--- config.mk ---
export PLATFORM = ihp-sg13g2
export DESIGN_NAME = pio_clkdiv
export DESIGN_NICKNAME = d
export VERILOG_FILES = /design/src/rtl/pio_pkg.sv /design/src/rtl/pio_clkdiv_lane.sv /design/src/rtl/pio_clkdiv.sv
export SDC_FILE = /design/constraint.sdc
export NUM_CORES = 1
export LEC_CHECK = 0
export ABC_AREA = 1
export BUFFER_PORTS_ARGS = -buffer_cell sg13g2_buf_2
export CAP_MARGIN = 15
export CORE_ASPECT_RATIO = 1.2
export CORE_MARGIN = 20
export CORE_UTILIZATION = 38
export DETAILED_ROUTE_END_ITERATION = 8
export GPL_ROUTABILITY_DRIVEN = 0
export PLACE_DENSITY = 0.57
export SLEW_MARGIN = 20
export SYNTH_ARGS = -nofsm -noshare
export SYNTH_HDL_FRONTEND = slang
export SYNTH_SLANG_ARGS = --single-unit
--- constraint.sdc ---
create_clock -name clk -period 2.43 [get_ports clk]
set_input_delay 0.6075 -clock clk [delete_from_list [all_inputs] [get_ports clk]]
set_output_delay 0.6075 -clock clk [all_outputs]
set_load 0.02 [all_outputs]
--- src/rtl/pio_pkg.sv ---
// Shared PIO definitions: lane count, clock-divider field widths and the
// SMx_CLKDIV[31:8] layout reused by the control register file.
package pio_pkg;

    localparam int NUM_SM        = 4;
    localparam int CLKDIV_INT_W  = 16;
    localparam int CLKDIV_FRAC_W = 8;

    typedef struct packed {
        logic [CLKDIV_INT_W-1:0]  int_part;
        logic [CLKDIV_FRAC_W-1:0] frac_part;
    } clkdiv_t;

endpackage

--- src/rtl/pio_clkdiv_lane.sv ---
// One state machine's fractional clock-enable divider.
// PIO_CLKDIV_FRAC_EN adds the fractional accumulator; without it FRAC is ignored.
module pio_clkdiv_lane
    import pio_pkg::*;
#(
    parameter int INT_W  = CLKDIV_INT_W,
    parameter int FRAC_W = CLKDIV_FRAC_W
) (
    input  logic              clk,
    input  logic              rst,
    input  logic              en,
    input  logic              restart,
    input  logic [INT_W-1:0]  int_part,
    input  logic [FRAC_W-1:0] frac_part,
    output logic              clk_en
);

    localparam int REM_W = INT_W + 1;
    localparam logic [REM_W-1:0] REM_ONE = REM_W'(1);

    logic [REM_W-1:0] remain;
    logic [REM_W-1:0] eff_int;
    logic [REM_W-1:0] reload;
    logic             at_reload;

    // INT=0 encodes the longest divisor, 2^INT_W, hence the extra remain bit.
    assign eff_int   = (int_part == '0) ? {1'b1, {INT_W{1'b0}}} : {1'b0, int_part};
    assign at_reload = en && (remain == REM_ONE);

`ifdef PIO_CLKDIV_FRAC_EN
    logic [FRAC_W-1:0] frac_acc;
    logic [FRAC_W:0]   frac_sum;

    assign frac_sum = {1'b0, frac_acc} + {1'b0, frac_part};
    assign reload   = eff_int + {{INT_W{1'b0}}, frac_sum[FRAC_W]};

    always_ff @(posedge clk) begin
        if (!rst || restart) begin
            frac_acc <= '0;
        end else if (at_reload) begin
            frac_acc <= frac_sum[FRAC_W-1:0];
        end
    end
`else
    logic unused_frac;
    assign unused_frac = ^frac_part;
    assign reload      = eff_int;
`endif

    // Divisor inputs are only looked at on reload, so a period in flight
    // always finishes with the value it started with.
    always_ff @(posedge clk) begin
        if (!rst || restart) begin
            remain <= REM_ONE;
            clk_en <= 1'b0;
        end else if (!en) begin
            clk_en <= 1'b0;
        end else if (at_reload) begin
            remain <= reload;
            clk_en <= 1'b1;
        end else begin
            remain <= remain - REM_ONE;
            clk_en <= 1'b0;
        end
    end

endmodule

--- src/rtl/pio_clkdiv.sv ---
// Per-SM advance-enable generator: NUM_SM independent divider lanes.
// Fractional mode is built only when PIO_CLKDIV_FRAC_EN is defined.
module pio_clkdiv
    import pio_pkg::*;
#(
    parameter int NUM_SM = pio_pkg::NUM_SM,
    parameter int INT_W  = CLKDIV_INT_W,
    parameter int FRAC_W = CLKDIV_FRAC_W
) (
    input  logic                                 clk,
    input  logic                                 rst,
    input  logic [NUM_SM-1:0]                    sm_en,
    input  logic [NUM_SM-1:0]                    clkdiv_restart,
    input  logic [NUM_SM-1:0][INT_W+FRAC_W-1:0]  fsm_clkdiv,
    output logic [NUM_SM-1:0]                    sm_clk_en
);

    for (genvar i = 0; i < NUM_SM; i++) begin : g_lane
        pio_clkdiv_lane #(
            .INT_W  (INT_W),
            .FRAC_W (FRAC_W)
        ) u_lane (
            .clk       (clk),
            .rst       (rst),
            .en        (sm_en[i]),
            .restart   (clkdiv_restart[i]),
            .int_part  (fsm_clkdiv[i][INT_W+FRAC_W-1:FRAC_W]),
            .frac_part (fsm_clkdiv[i][FRAC_W-1:0]),
            .clk_en    (sm_clk_en[i])
        );
    end

endmodule

== After elaboration in Yosys (flattened, before gate mapping) ==
Index checks and enable logic that the tools add are counted.

* Shifts and indexed selects: 0
* Equality and inequality tests: 4
* Muxes and demuxes: 12
* $lt $le $gt $ge: 0
* Div/mod/pow operators: 0
* $mul: 0
* Bitwise operators: 4
* Reduce and logical (&&, ||, !) cells: 17
* $add $sub $neg: 4

{| class="wikitable"
|+ Operators with widths
! cell !! number
|-
| 2-to-1 mux 17 bit || 8
|-
| == test 17 x 1 -> 1 bit (second input constant) || 4
|-
| subtractor 17 x 1 -> 17 bit (second input constant) || 4
|-
| logical NOT 16 bit || 4
|-
| OR reduction 2 bit || 4
|-
| logical AND 1 bit || 4
|-
| logical OR 1 bit || 4
|-
| 2-to-1 mux 1 bit || 4
|-
| inverter 1 bit || 4
|-
| logical NOT 1 bit || 1
|}

* Bits in writable memories: 0
* Bits in latches: 0
* Word-level logic and storage cells: 49
* Register bits: 72
* Memories kept: 0
* ROM bits: 0

== Logic depth before layout (Yosys ltp) ==
Gate-level depths: netlist (run 1).

* Depth after elaboration: 3
* Gate-level depth with buffers: 11
* Mapped depth without buffers: 10

== Cells and area by module ==
A second synthesis (run 1) with hierarchy kept.

* Cells, all modules: 596
* Area total of the unflattened synthesis: 8179.2 um^2

{| class="wikitable"
|+ Modules (own cells, without submodules)
! module !! area an instance (um^2) !! instances !! cells each
|-
| pio_clkdiv_lane || 2044.8 || 4 || 149
|}

== Least setup slack after synthesis (run 1) ==
No wires, ideal clock.

* Path kind: input-to-reg
* Start point: in sm_en[2]
* End point: reg g_lane[2].u_lane.remain[1]
* Stages on the path: 8
* Data arrival time: 1.288 ns
* Slack: 1.015 ns
* Required time: 2.303 ns
* Path buffers: 2
* Path through: buf_8 -> inv_1 -> nor4_1 -> nand3_1 -> buf_4 -> inv_4 -> nand2_2 -> o21ai_1

* Word-level cells in the longest chain between the ends: 2

{| class="wikitable"
|+ RTL lines
! element !! RTL line !! text
|-
| start, declared || pio_clkdiv.sv:12 || <nowiki>input logic [NUM_SM-1:0] sm_en,</nowiki>
|-
| logical AND 1 bit || pio_clkdiv_lane.sv:28 || <nowiki>assign at_reload = en && (remain == REM_ONE);</nowiki>
|-
| 2-to-1 mux 17 bit || pio_clkdiv_lane.sv:58 || <nowiki>end else if (at_reload) begin</nowiki>
|-
| end signal, assigned || pio_clkdiv_lane.sv:59 || <nowiki>remain <= reload;</nowiki>
|-
| end signal, assigned || pio_clkdiv_lane.sv:62 || <nowiki>remain <= remain - REM_ONE;</nowiki>
|-
| end, declared || pio_clkdiv_lane.sv:21 || <nowiki>logic [REM_W-1:0] remain;</nowiki>
|}

Parallel ways exist; a longest one is shown, timed or not.
A chain may end at the register's enable or synchronous reset.

== Worst setup path after layout (run 1) ==
* Start point: in sm_en[2]
* End point: reg g_lane[2].u_lane.remain[10]

The elaborated chain is that of the path after synthesis.

==> run summary, run 1 <==
share of the synthesized area in the top cell type: 44.0%
Chip Height: 199 microns
CTS tree: built
Sw Pwr: 0.695 mW
DP HPWL: 12.8 mm
First DRT Iteration DRCs: 166
GRT overflow: 0
Rel. slew slack: 87.0%
I/O pin count: 110
Hold Crit Class: flip-flop to flip-flop
Initial Util: 39.2%
Setup Buffers After CTS: 0
DRT Metal2 WL: 8.83 mm
final hold violations: 0
area occupied by multi-input gates: 3850 sq um
Finished Layout Cells: 753
fraction of final layout cells sized beyond drive strength 1: 18.6%
largest net degree at the start of global routing: 17
count of cell types in the netlist: 28
Peak VDD IR: 0.00651 V
Area contributors post-synth: dfrbpq_1 (44%), a21oi_1 (7.6%), nand2_1 (7.1%), nor2_1 (5.6%), inv_1 (5.0%)
Port Buffer Count: 77
Placed Instances: 728
Worst EP required: 2.59 ns
clock root buffer: buf_8
clock power share: 40.2%
Critical Path Fanout Max: 7
CP Class: input port to flip-flop
R2R Setup Slk: 0.95 ns
vias after detailed routing: 4052
Post-route DRC: 0
Metal3 WL: 6.60 mm
pins over their fanout limit: 1
vias in the first global route: 4188
# rows: 41
Skew-Pair Late Insertion Delay: 0.30 ns
post-CTS sizing: 0
Metal4 routed WL: 272 microns
minimum clock period: 1.64 ns
Die X-Extent: 173 microns
vias per cell: 5.38
worst slew pin tran: 0.325 ns
RSZ-0062 raised after global routing: false
Mapped Cells: 584
core area: 20500 sq um
hold buffers post-CTS: 0
CP endpoint kind: flip-flop
Seq pwr share: 48.7%
most used flip-flop cell after synthesis: dfrbpq_1
Layout Skew: 0.00757 ns
fill count: 1280
fin crit share: 67.3%
area occupied by registers: 3530 sq um
Switching Share: 19.8%
WL final: 15.7 mm
Mapped Area: 8020 sq um
GR Layer Usage Metal3: 10.0%
Max Slew Vio Count: 0
Syn. warnings: 1
status: complete, but fails checks
Top Usage Layer GRT: Metal2
leading area contributor after synthesis: dfrbpq_1
Setup TNS Final: 0 ns
Metal2 Resource Use GR: 16.2%
Worst Hold Slack: 0.305 ns
Worst-path clk slew: 0.03 ns
max frequency: 612 MHz
H-tree levels: 4
Mapped Avg Cell Area: 13.7 sq um
clock sinks: 72
crit start category: input port
Routed Antenna Nets: 0
worst path arrival time: 1.80 ns
GR Util All Layers: 6.42%
failing checks: max-fanout violations
final setup fails: 0
Metal4 GRT Util: 0.0919%
first-pass GRT wire length: 25.2 mm
Max Root-Sink Buffers: 2
Static Leak: 696 nW
Yosys reg bits: 72
Int Power: 2.82 mW
antenna fix cells: 0
layout overhead on the synthesized area: 23.8%
Tap Count: 0
nets@finish: 853
Comb pwr share: 11.1%
initial antenna violation count: 0
DIE AREA: 34400 sq um
pwr/cell area: 354 nW/um^2
DR WL/cell: 20.9 microns
total of max-cap violations: 0
drt pass-1 iters: 4
total CTS buffers: 17
sequential share of the synthesized area: 44.0%
==> power by group through the flow <==
stage	sequential (mW)	combinational [mW]	clock, mW
2_1_floorplan	1.72	0.282	0
3_3_place_gp	1.73	0.382	0
3_5_place_dp	1.73	0.386	0
4_1_cts	1.71	0.389	1.44
5_1_grt	1.72	0.441	1.50
6_report	1.71	0.389	1.41
==> state kept, by name, summed over array words and instances (netlist names) <==
name,count
g_lane.u_lane.clk_en,4
g_lane.u_lane.remain,68
==> per-layer routing <==
| metal | vias up | share of wire [%] |
|---|---|---|
| Metal5 | - | 0 |
| Metal4 | 0 | 1.7 |
| Metal2 | 1745 | 56 |
| Metal1 | 2244 | - |
| Metal3 | 63 | 42 |
==> cells by family after synthesis <==
family | count (synthesis) | share of synthesized area [%]
XOR/XNOR | 19 | 3.44
flip-flops | 72 | 44.0
buffers and inverters | 96 | 7.98
AO/OA/AOI/OAI | 98 | 11.2
other | 1 | 0.0905
AND/OR/NAND/NOR | 298 | 33.3
==> critical path, stage by stage <==
cell and delay, ns:
buf_2 0.10, inv_1 0.10, nor4_1 0.26, nand3_1 0.32
inv_4 0.09, buf_1 0.15, a21oi_1 0.09, a21oi_1 0.08
==> final timing paths <==
path,startpoint,to,cells past startpoint
worst max-delay path,sm_en[2],g_lane[2].u_lane.remain[10]$_SDFFE_PP0P_,8
worst min register to register,g_lane[0].u_lane.remain[16]$_SDFFE_PP0P_,g_lane[0].u_lane.remain[16]$_SDFFE_PP0P_,2
worst min-delay path,g_lane[0].u_lane.remain[16]$_SDFFE_PP0P_,g_lane[0].u_lane.remain[16]$_SDFFE_PP0P_,2
worst max register to register,g_lane[2].u_lane.remain[12]$_SDFFE_PP0P_,g_lane[2].u_lane.remain[10]$_SDFFE_PP0P_,8
==> synth_stat cells (11+ instances only) <==
cell / instances
nand4_1: 14
xnor2_1: 14
nand2b_1: 11
dfrbpq_1: 72
nor4_1: 21
nand2_1: 78
a21oi_1: 67
nor3_1: 14
nor2_2: 20
o21ai_1: 27
nor2_1: 62
nor2b_1: 16
inv_1: 73
nand3_1: 36
==> area by class of cell <==
| type | count | area share (%) |
|---|---|---|
| clock buffer | 17 | 7.54 |
| sequential | 72 | 35.5 |
| multi-input combinational | 415 | 38.7 |
| inverter | 82 | 4.77 |
| clock inverter | 8 | 0.438 |
| tie | 72 | 5.26 |
| timing repair buffer | 87 | 7.76 |
==> per-stage QoR <==
step                worst slack [ns]  power [mW]  instance area [sq um]  utilization, %
finish                         0.795        3.52                   9930            48.6
global route                   0.674        3.66                   9930            48.6
CTS                            0.809        3.55                   9930            48.6
detailed placement             0.494        2.11                   9140            44.7
global placement               0.531        2.11                   9140            44.7
floorplan                       1.02        2.00                   8540               -
==> layout by cell type, fill, tap and decap left out, drive strengths merged <==
cell type / instances
a21o: 1
a21oi: 67
a22oi: 3
buf: 104
dfrbpq: 72
inv: 90
nand2: 87
nand2b: 11
nand3: 36
nand3b: 9
nand4: 14
nor2: 82
nor2b: 16
nor3: 19
nor4: 24
o21ai: 27
tiehi: 72
xnor2: 14
xor2: 5
Note: power is estimated with default switching activity, not from simulation.
==> run 2, diff against run 1 <==
- ABC_AREA: 1 -> 0
- PLACE_DENSITY: 0.57 -> 0.61
- clock period: 2.43 -> 1.4 ns (I/O delays scaled with it)
==> run summary, run 2 <==
fraction of final layout cells sized beyond drive strength 1: 17.6% (was 18.6%)
pwr/cell area: 660 nW/um^2 (was 354 nW/um^2)
Mapped Cells: 468 (was 584)
CP Class: flip-flop to flip-flop (was input port to flip-flop)
Final WS setup: 0.133 ns (was 0.795 ns)
Max Root-Sink Buffers: 2 (unchanged)
Post-synth top cells: dfrbpq_1 (72), o21ai_1 (57), nand2_1 (51) (was nand2_1 (78), inv_1 (73), dfrbpq_1 (72))
worst slew pin tran: 0.274 ns (was 0.325 ns)
worst path arrival time: 1.44 ns (was 1.80 ns)
Worst EP required: 1.57 ns (was 2.59 ns)
Yosys reg bits: 72 (unchanged)
layout overhead on the synthesized area: 28.6% (was 23.8%)
initial antenna violation count: 0 (unchanged)
pins over their fanout limit: 1 (unchanged)
most frequent cell after synthesis: dfrbpq_1 (was nand2_1)
Syn. warnings: 1 (unchanged)
top flop regs: g_lane.u_lane.remain (68), g_lane.u_lane.clk_en (4) (unchanged)
crit start category: flip-flop (was input port)
minimum clock period: 1.27 ns
Static Leak: 624 nW (was 696 nW)
max reg flops: 68 (unchanged)
share of the synthesized area in the top cell type: 47.5% (was 44.0%)
Tap Count: 0 (unchanged)
First DRT Iteration DRCs: 175 (was 166)
CP endpoint kind: flip-flop (unchanged)
Routed Antenna Nets: 0 (unchanged)
Critical Path Fanout Max: 5 (was 7)
Pwr Total: 6.30 mW (was 3.52 mW)
clock root buffer: buf_8 (unchanged)
failing checks: max-fanout violations (unchanged)
DIE AREA: 32400 sq um (was 34400 sq um)
largest net degree at the start of global routing: 17 (unchanged)
most used flip-flop cell after synthesis: dfrbpq_1 (unchanged)
nets@finish: 759 (was 853)
DR WL/cell: 21.8 microns (was 20.9 microns)
Layout Skew: 0.00577 ns (was 0.00757 ns)
core area: 18800 sq um (was 20500 sq um)
total of max-cap violations: 0 (unchanged)
Post-route DRC: 0 (unchanged)
# rows: 39 (was 41)
max frequency: 790 MHz
Hold Crit Class: input port to flip-flop (was flip-flop to flip-flop)
final hold violations: 0 (unchanged)
Worst-path clk slew: 0.03 ns (about the same)
Area contributors post-synth: dfrbpq_1 (47%), o21ai_1 (7.0%), xnor2_1 (5.7%), nor4_1 (5.1%), nand2_1 (5.0%) (was dfrbpq_1 (44%), a21oi_1 (7.6%), nand2_1 (7.1%), nor2_1 (5.6%), inv_1 (5.0%))
CTS tree: built (unchanged)
largest reg by FF count: g_lane.u_lane.remain (unchanged)
H-tree levels: 4 (unchanged)
most frequent cells in the layout: buf_2 (83), dfrbpq_1 (72), tiehi (72), o21ai_1 (57), nand2_1 (51) (was inv_1 (81), nand2_1 (78), buf_2 (77), dfrbpq_1 (72), tiehi (72))
drt pass-1 iters: 4 (unchanged)
final setup fails: 0 (unchanged)
antenna fix cells: 0 (unchanged)
Die X-Extent: 168 microns (was 173 microns)
total CTS buffers: 17 (unchanged)
Peak VDD IR: 0.00668 V (was 0.00651 V)
Max Slew Vio Count: 0 (unchanged)
Rel. slew slack: 89.1% (was 87.0%)
most common cell after layout, fill and taps aside: buf_2 (was inv_1)
fin crit share: 90.5%
vias in the first global route: 3769 (was 4188)
Skew-Pair Late Insertion Delay: 0.30 ns (about the same)
first-pass GRT wire length: 22.9 mm (was 25.2 mm)
DP HPWL: 11.6 mm (was 12.8 mm)
GR Util All Layers: 6.27% (was 6.42%)
Initial Util: 39.6% (was 39.2%)
area occupied by registers: 3530 sq um (unchanged)
Port Buffer Count: 77 (unchanged)
vias per cell: 5.46 (was 5.38)
clock sinks: 72 (unchanged)
Mapped Avg Cell Area: 15.9 sq um (was 13.7 sq um)
I/O pin count: 110 (unchanged)
sequential share of the synthesized area: 47.5% (was 44.0%)
WL final: 14.3 mm (was 15.7 mm)
status: complete, but fails checks (unchanged)
Chip Height: 193 microns (was 199 microns)
leading area contributor after synthesis: dfrbpq_1 (unchanged)
GRT overflow: 0 (unchanged)
area occupied by multi-input gates: 3570 sq um (was 3850 sq um)
Worst Hold Slack: 0.219 ns (was 0.305 ns)
Place WS: 0.0139 ns (was 0.494 ns)
count of cell types in the netlist: 28 (unchanged)
Setup TNS Final: 0 ns (unchanged)
fill count: 1109 (was 1280)
vias after detailed routing: 3597 (was 4052)
Mapped Area: 7430 sq um (was 8020 sq um)
[run 2: cell types whose count changed after synthesis, moves of 10 or more]
| cell | before | now |
|---|---|---|
| xnor2_1 | 14 | 29 |
| o21ai_1 | 27 | 57 |
| and2_1 | 0 | 10 |
| inv_1 | 73 | 12 |
| nor2_2 | 20 | 0 |
| buf_1 | 8 | 22 |
| nand2_1 | 78 | 51 |
| nand3_1 | 36 | 10 |
| a21oi_1 | 67 | 23 |
| nor2_1 | 62 | 21 |
| nor4_1 | 21 | 35 |
[run 2: final cells by class]
cell class / count / area share (%)
multi-input combinational: 353 / 37.4
sequential: 72 / 36.9
timing repair buffer: 125 / 11.2
clock buffer: 17 / 7.85
tie: 72 / 5.47
inverter: 12 / 0.684
clock inverter: 8 / 0.456
[run 2: final timing paths]
kind	startpoint	end	slack, ns	depth (start not counted)
worst max-delay path	g_lane[1].u_lane.remain[1]$_SDFFE_PP0P_	g_lane[1].u_lane.remain[15]$_SDFFE_PP0P_	0.13	6
worst max register to register	g_lane[1].u_lane.remain[1]$_SDFFE_PP0P_	g_lane[1].u_lane.remain[15]$_SDFFE_PP0P_	0.13	6
worst min register to register	g_lane[2].u_lane.remain[16]$_SDFFE_PP0P_	g_lane[2].u_lane.remain[16]$_SDFFE_PP0P_	0.31	2
worst min-delay path	fsm_clkdiv[14]	g_lane[0].u_lane.remain[6]$_SDFFE_PP0P_	0.22	3
[run 2: what timing repair did]
action	4_1_cts	5_1_grt
hold buffers	0	0
endpoints found under the hold margin	0	0
resized for setup	0	5
setup buffers	0	4
endpoints found under the setup margin	0	23
[run 2: cells by family after synthesis]
group | Yosys count | share of synthesized area, %
DFF | 72 | 47.5
buffers and inverters | 42 | 4.62
and+or+nand+nor | 225 | 28.8
other | 1 | 0.0977
AOI/OAI and AO/OA | 85 | 10.6
xor gates and xnor gates | 43 | 8.40
[run 2: where the power goes]
part / internal, mW / switching [mW] / total (mW)
Sequential: 2.98 / 0.0803 / 3.06
Combinational: 0.349 / 0.438 / 0.787
Clock: 1.72 / 0.728 / 2.45
[run 2: worst max-delay path, cell delays in order (launching register included)]
cell,delay (ns)
dfrbpq_1,0.21
nor4_1,0.19
nand4_1,0.21
buf_1,0.15
nor3_1,0.18
xnor2_1,0.14
o21ai_1,0.08
[run 2: metrics by stage]
step,utilization [%],std cells,cell area [sq um]
after floorplan,-,539,7940
after global placement,46.3,630,8690
after detailed placement,46.3,630,8690
after CTS,50.6,655,9480
after global routing,50.9,659,9550
final,50.9,659,9550
[run 2: layer usage]
metal | global-route usage, % | routed length (microns) | vias up | share of wire [%]
Metal1 | - | - | 1994 | -
Metal2 | 16.3 | 8070 | 1557 | 56
Metal3 | 9.62 | 6110 | 46 | 43
Metal4 | 0 | 159 | 0 | 1.1
Metal5 | 0 | 0 | - | 0
==> run 3, diff against run 2 <==
- PLACE_DENSITY: 0.61 -> 0.73
==> run summary, run 3 (same netlist as run 2, synthesis figures left out) <==
status: complete, but fails checks (unchanged)
failing checks: max-fanout violations (unchanged)
vias in the first global route: 3673 (was 3769)
Routed Antenna Nets: 0 (unchanged)
drt pass-1 iters: 4 (unchanged)
Hold Crit Class: input port to flip-flop (unchanged)
total of max-cap violations: 0 (unchanged)
Static Leak: 630 nW (was 624 nW)
final hold violations: 0 (unchanged)
minimum clock period: 1.31 ns (was 1.27 ns)
CP Cell Sequence: nor4_1 > nand4_1 > buf_2 > buf_1 > nor4_1 > xnor2_1 > o21ai_1 (was nor4_1 > nand4_1 > buf_1 > nor3_1 > xnor2_1 > o21ai_1)
RSZ-0062 raised after global routing: false
Max Slew Vio Count: 0 (unchanged)
R2R Setup Slk: 0.09 ns (was 0.13 ns)
core area: 18800 sq um (unchanged)
cells on worst reg2reg path: 7 (was 6)
Setup crit start: g_lane[1].u_lane.remain[8]$_SDFFE_PP0P_ (was g_lane[1].u_lane.remain[1]$_SDFFE_PP0P_)
DP HPWL: 12.1 mm (was 11.6 mm)
worst slew pin tran: 0.272 ns (was 0.274 ns)
Sw Pwr: 1.26 mW (was 1.25 mW)
CP top delay family: simple AND/OR/NAND/NOR gates (unchanged)
Skew-Pair Late Insertion Delay: 0.29 ns (was 0.30 ns)
HP Start: fsm_clkdiv[20] (was fsm_clkdiv[14])
stages on the worst setup path: 7 (was 6)
CTS tree: built (unchanged)
most frequent cells in the layout: buf_2 (81), dfrbpq_1 (72), tiehi (72), o21ai_1 (57), nand2_1 (51) (was buf_2 (83), dfrbpq_1 (72), tiehi (72), o21ai_1 (57), nand2_1 (51))
first-pass GRT wire length: 23.3 mm (was 22.9 mm)
clock root buffer: buf_8 (unchanged)
fill count: 1086 (was 1109)
Worst Hold Slack: 0.220 ns (was 0.219 ns)
most frequent CP cell: nor4_1
final setup fails: 0 (unchanged)
pins over their fanout limit: 1 (unchanged)
top flop regs: g_lane.u_lane.remain (68), g_lane.u_lane.clk_en (4) (unchanged)
area occupied by multi-input gates: 3580 sq um (was 3570 sq um)
Seq pwr share: 48.6% (about the same)
clock power share: 38.7% (was 38.9%)
clock sinks: 72 (unchanged)
crit start category: flip-flop (unchanged)
Comb pwr share: 12.7% (was 12.5%)
Worst R2R Start: g_lane[1].u_lane.remain[8]$_SDFFE_PP0P_ (was g_lane[1].u_lane.remain[1]$_SDFFE_PP0P_)
CP Class: flip-flop to flip-flop (unchanged)
layout overhead on the synthesized area: 28.1% (was 28.6%)
Int Power: 5.06 mW (about the same)
vias per cell: 5.66 (was 5.46)
Chip Height: 193 microns (unchanged)
Critical Path Fanout Max: 6 (was 5)
max reg flops: 68 (unchanged)
Worst-path clk slew: 0.03 ns (about the same)
Final WS setup: 0.0895 ns (was 0.133 ns)
fin crit share: 93.6% (was 90.5%)
largest reg by FF count: g_lane.u_lane.remain (unchanged)
CP peak stage delay: 0.23 ns (was 0.21 ns)
most common cell after layout, fill and taps aside: buf_2 (unchanged)
post-route cell area: 9510 sq um (was 9550 sq um)
antenna fix cells: 0 (unchanged)
worst path arrival time: 1.48 ns (was 1.44 ns)
initial antenna violation count: 0 (unchanged)
largest net degree at the start of global routing: 17 (unchanged)
Die X-Extent: 168 microns (unchanged)
fraction of final layout cells sized beyond drive strength 1: 17.6% (about the same)
Post-DP Area: 8660 sq um (was 8690 sq um)
Tap Count: 0 (unchanged)
Rel. slew slack: 89.1% (about the same)
Max Root-Sink Buffers: 2 (unchanged)
First DRT Iteration DRCs: 190 (was 175)
# rows: 39 (unchanged)
Switching Share: 19.9% (was 19.8%)
Post-route DRC: 0 (unchanged)
DR WL/cell: 23.0 microns (was 21.8 microns)
DIE AREA: 32400 sq um (unchanged)
Port Buffer Count: 77 (unchanged)
max frequency: 763 MHz (was 790 MHz)
GRT overflow: 0 (unchanged)
Layout Skew: 0.00421 ns (was 0.00577 ns)
Peak VDD IR: 0.0188 V (was 0.00668 V)
total CTS buffers: 17 (unchanged)
pwr/cell area: 664 nW/um^2 (was 660 nW/um^2)
area occupied by registers: 3530 sq um (unchanged)
WL final: 15.0 mm (was 14.3 mm)
Initial Util: 39.6% (unchanged)
Place WS: -0.0192 ns (was 0.0139 ns)
crit path buf inv count: 2 (was 1)
GR Util All Layers: 6.38% (was 6.27%)
I/O pin count: 110 (unchanged)
H-tree levels: 4 (unchanged)
nets@finish: 753 (was 759)
Worst EP required: 1.57 ns (about the same)
CP max stage cell: dfrbpq_1 (unchanged)
hold buffers post-CTS: 0 (unchanged)
CP endpoint kind: flip-flop (unchanged)
Pwr Total: 6.32 mW (was 6.30 mW)
Worst Hold Path Cells: 3 (unchanged)
vias after detailed routing: 3698 (was 3597)
## run 3: changes by cell type in the layout (fill, tap and decap cells not counted), sizes merged
cell	previous run	this run
buf	142	136
## run 3: worst paths after layout
path | endpoint
max | g_lane[1].u_lane.remain[16]$_SDFFE_PP0P_
max reg2reg | g_lane[1].u_lane.remain[16]$_SDFFE_PP0P_
min reg2reg | g_lane[2].u_lane.remain[16]$_SDFFE_PP0P_
min | g_lane[0].u_lane.remain[12]$_SDFFE_PP0P_
## run 3: per-stage QoR
step | utilization (%) | setup TNS [ns] | cells
floorplan | - | 0 | 539
global placement | 46.2 | -0.182 | 626
detailed placement | 46.2 | -0.0192 | 626
CTS | 50.4 | 0 | 651
global route | 50.7 | 0 | 653
finish | 50.7 | 0 | 653
## run 3: layout make-up
cell class              instances  share of cell area [%]
inverters                      12                   0.686
tie cells                      72                    5.49
repair buffers                119                    10.8
flip-flops and latches         72                    37.1
clock buffers                  17                    7.88
multi-input cells             353                    37.6
clock inverters                 8                   0.458
## run 3: power groups by stage
stage / registers, mW / logic, mW / clock network (mW)
5_1_grt: 3.08 / 0.891 / 2.58
2_1_floorplan: 3.07 / 0.558 / 0
3_5_place_dp: 3.09 / 0.749 / 0
6_report: 3.07 / 0.803 / 2.44
3_3_place_gp: 3.08 / 0.730 / 0
4_1_cts: 3.07 / 0.760 / 2.49
## run 3: worst min-delay path: stages
cell	delay, ns
buf_2	0.06
nand2_2	0.03
o21ai_1	0.03
## run 3: per-layer routing
| layer | global-route usage, % | vias to the layer above | wire length [microns] | part of all wire [%] |
|---|---|---|---|---|
| Metal5 | 0 | - | 0 | 0 |
| Metal4 | 0.0718 | 0 | 310 | 2.1 |
| Metal3 | 8.75 | 76 | 5910 | 39 |
| Metal2 | 17.9 | 1637 | 8790 | 59 |
| Metal1 | - | 1985 | - | - |
## run 3: repair_timing
action	in CTS	in global routing
setup buffers	0	2
pin swaps	1	4
resized for setup	0	6
cloned	0	0
endpoints found under the setup margin	1	42
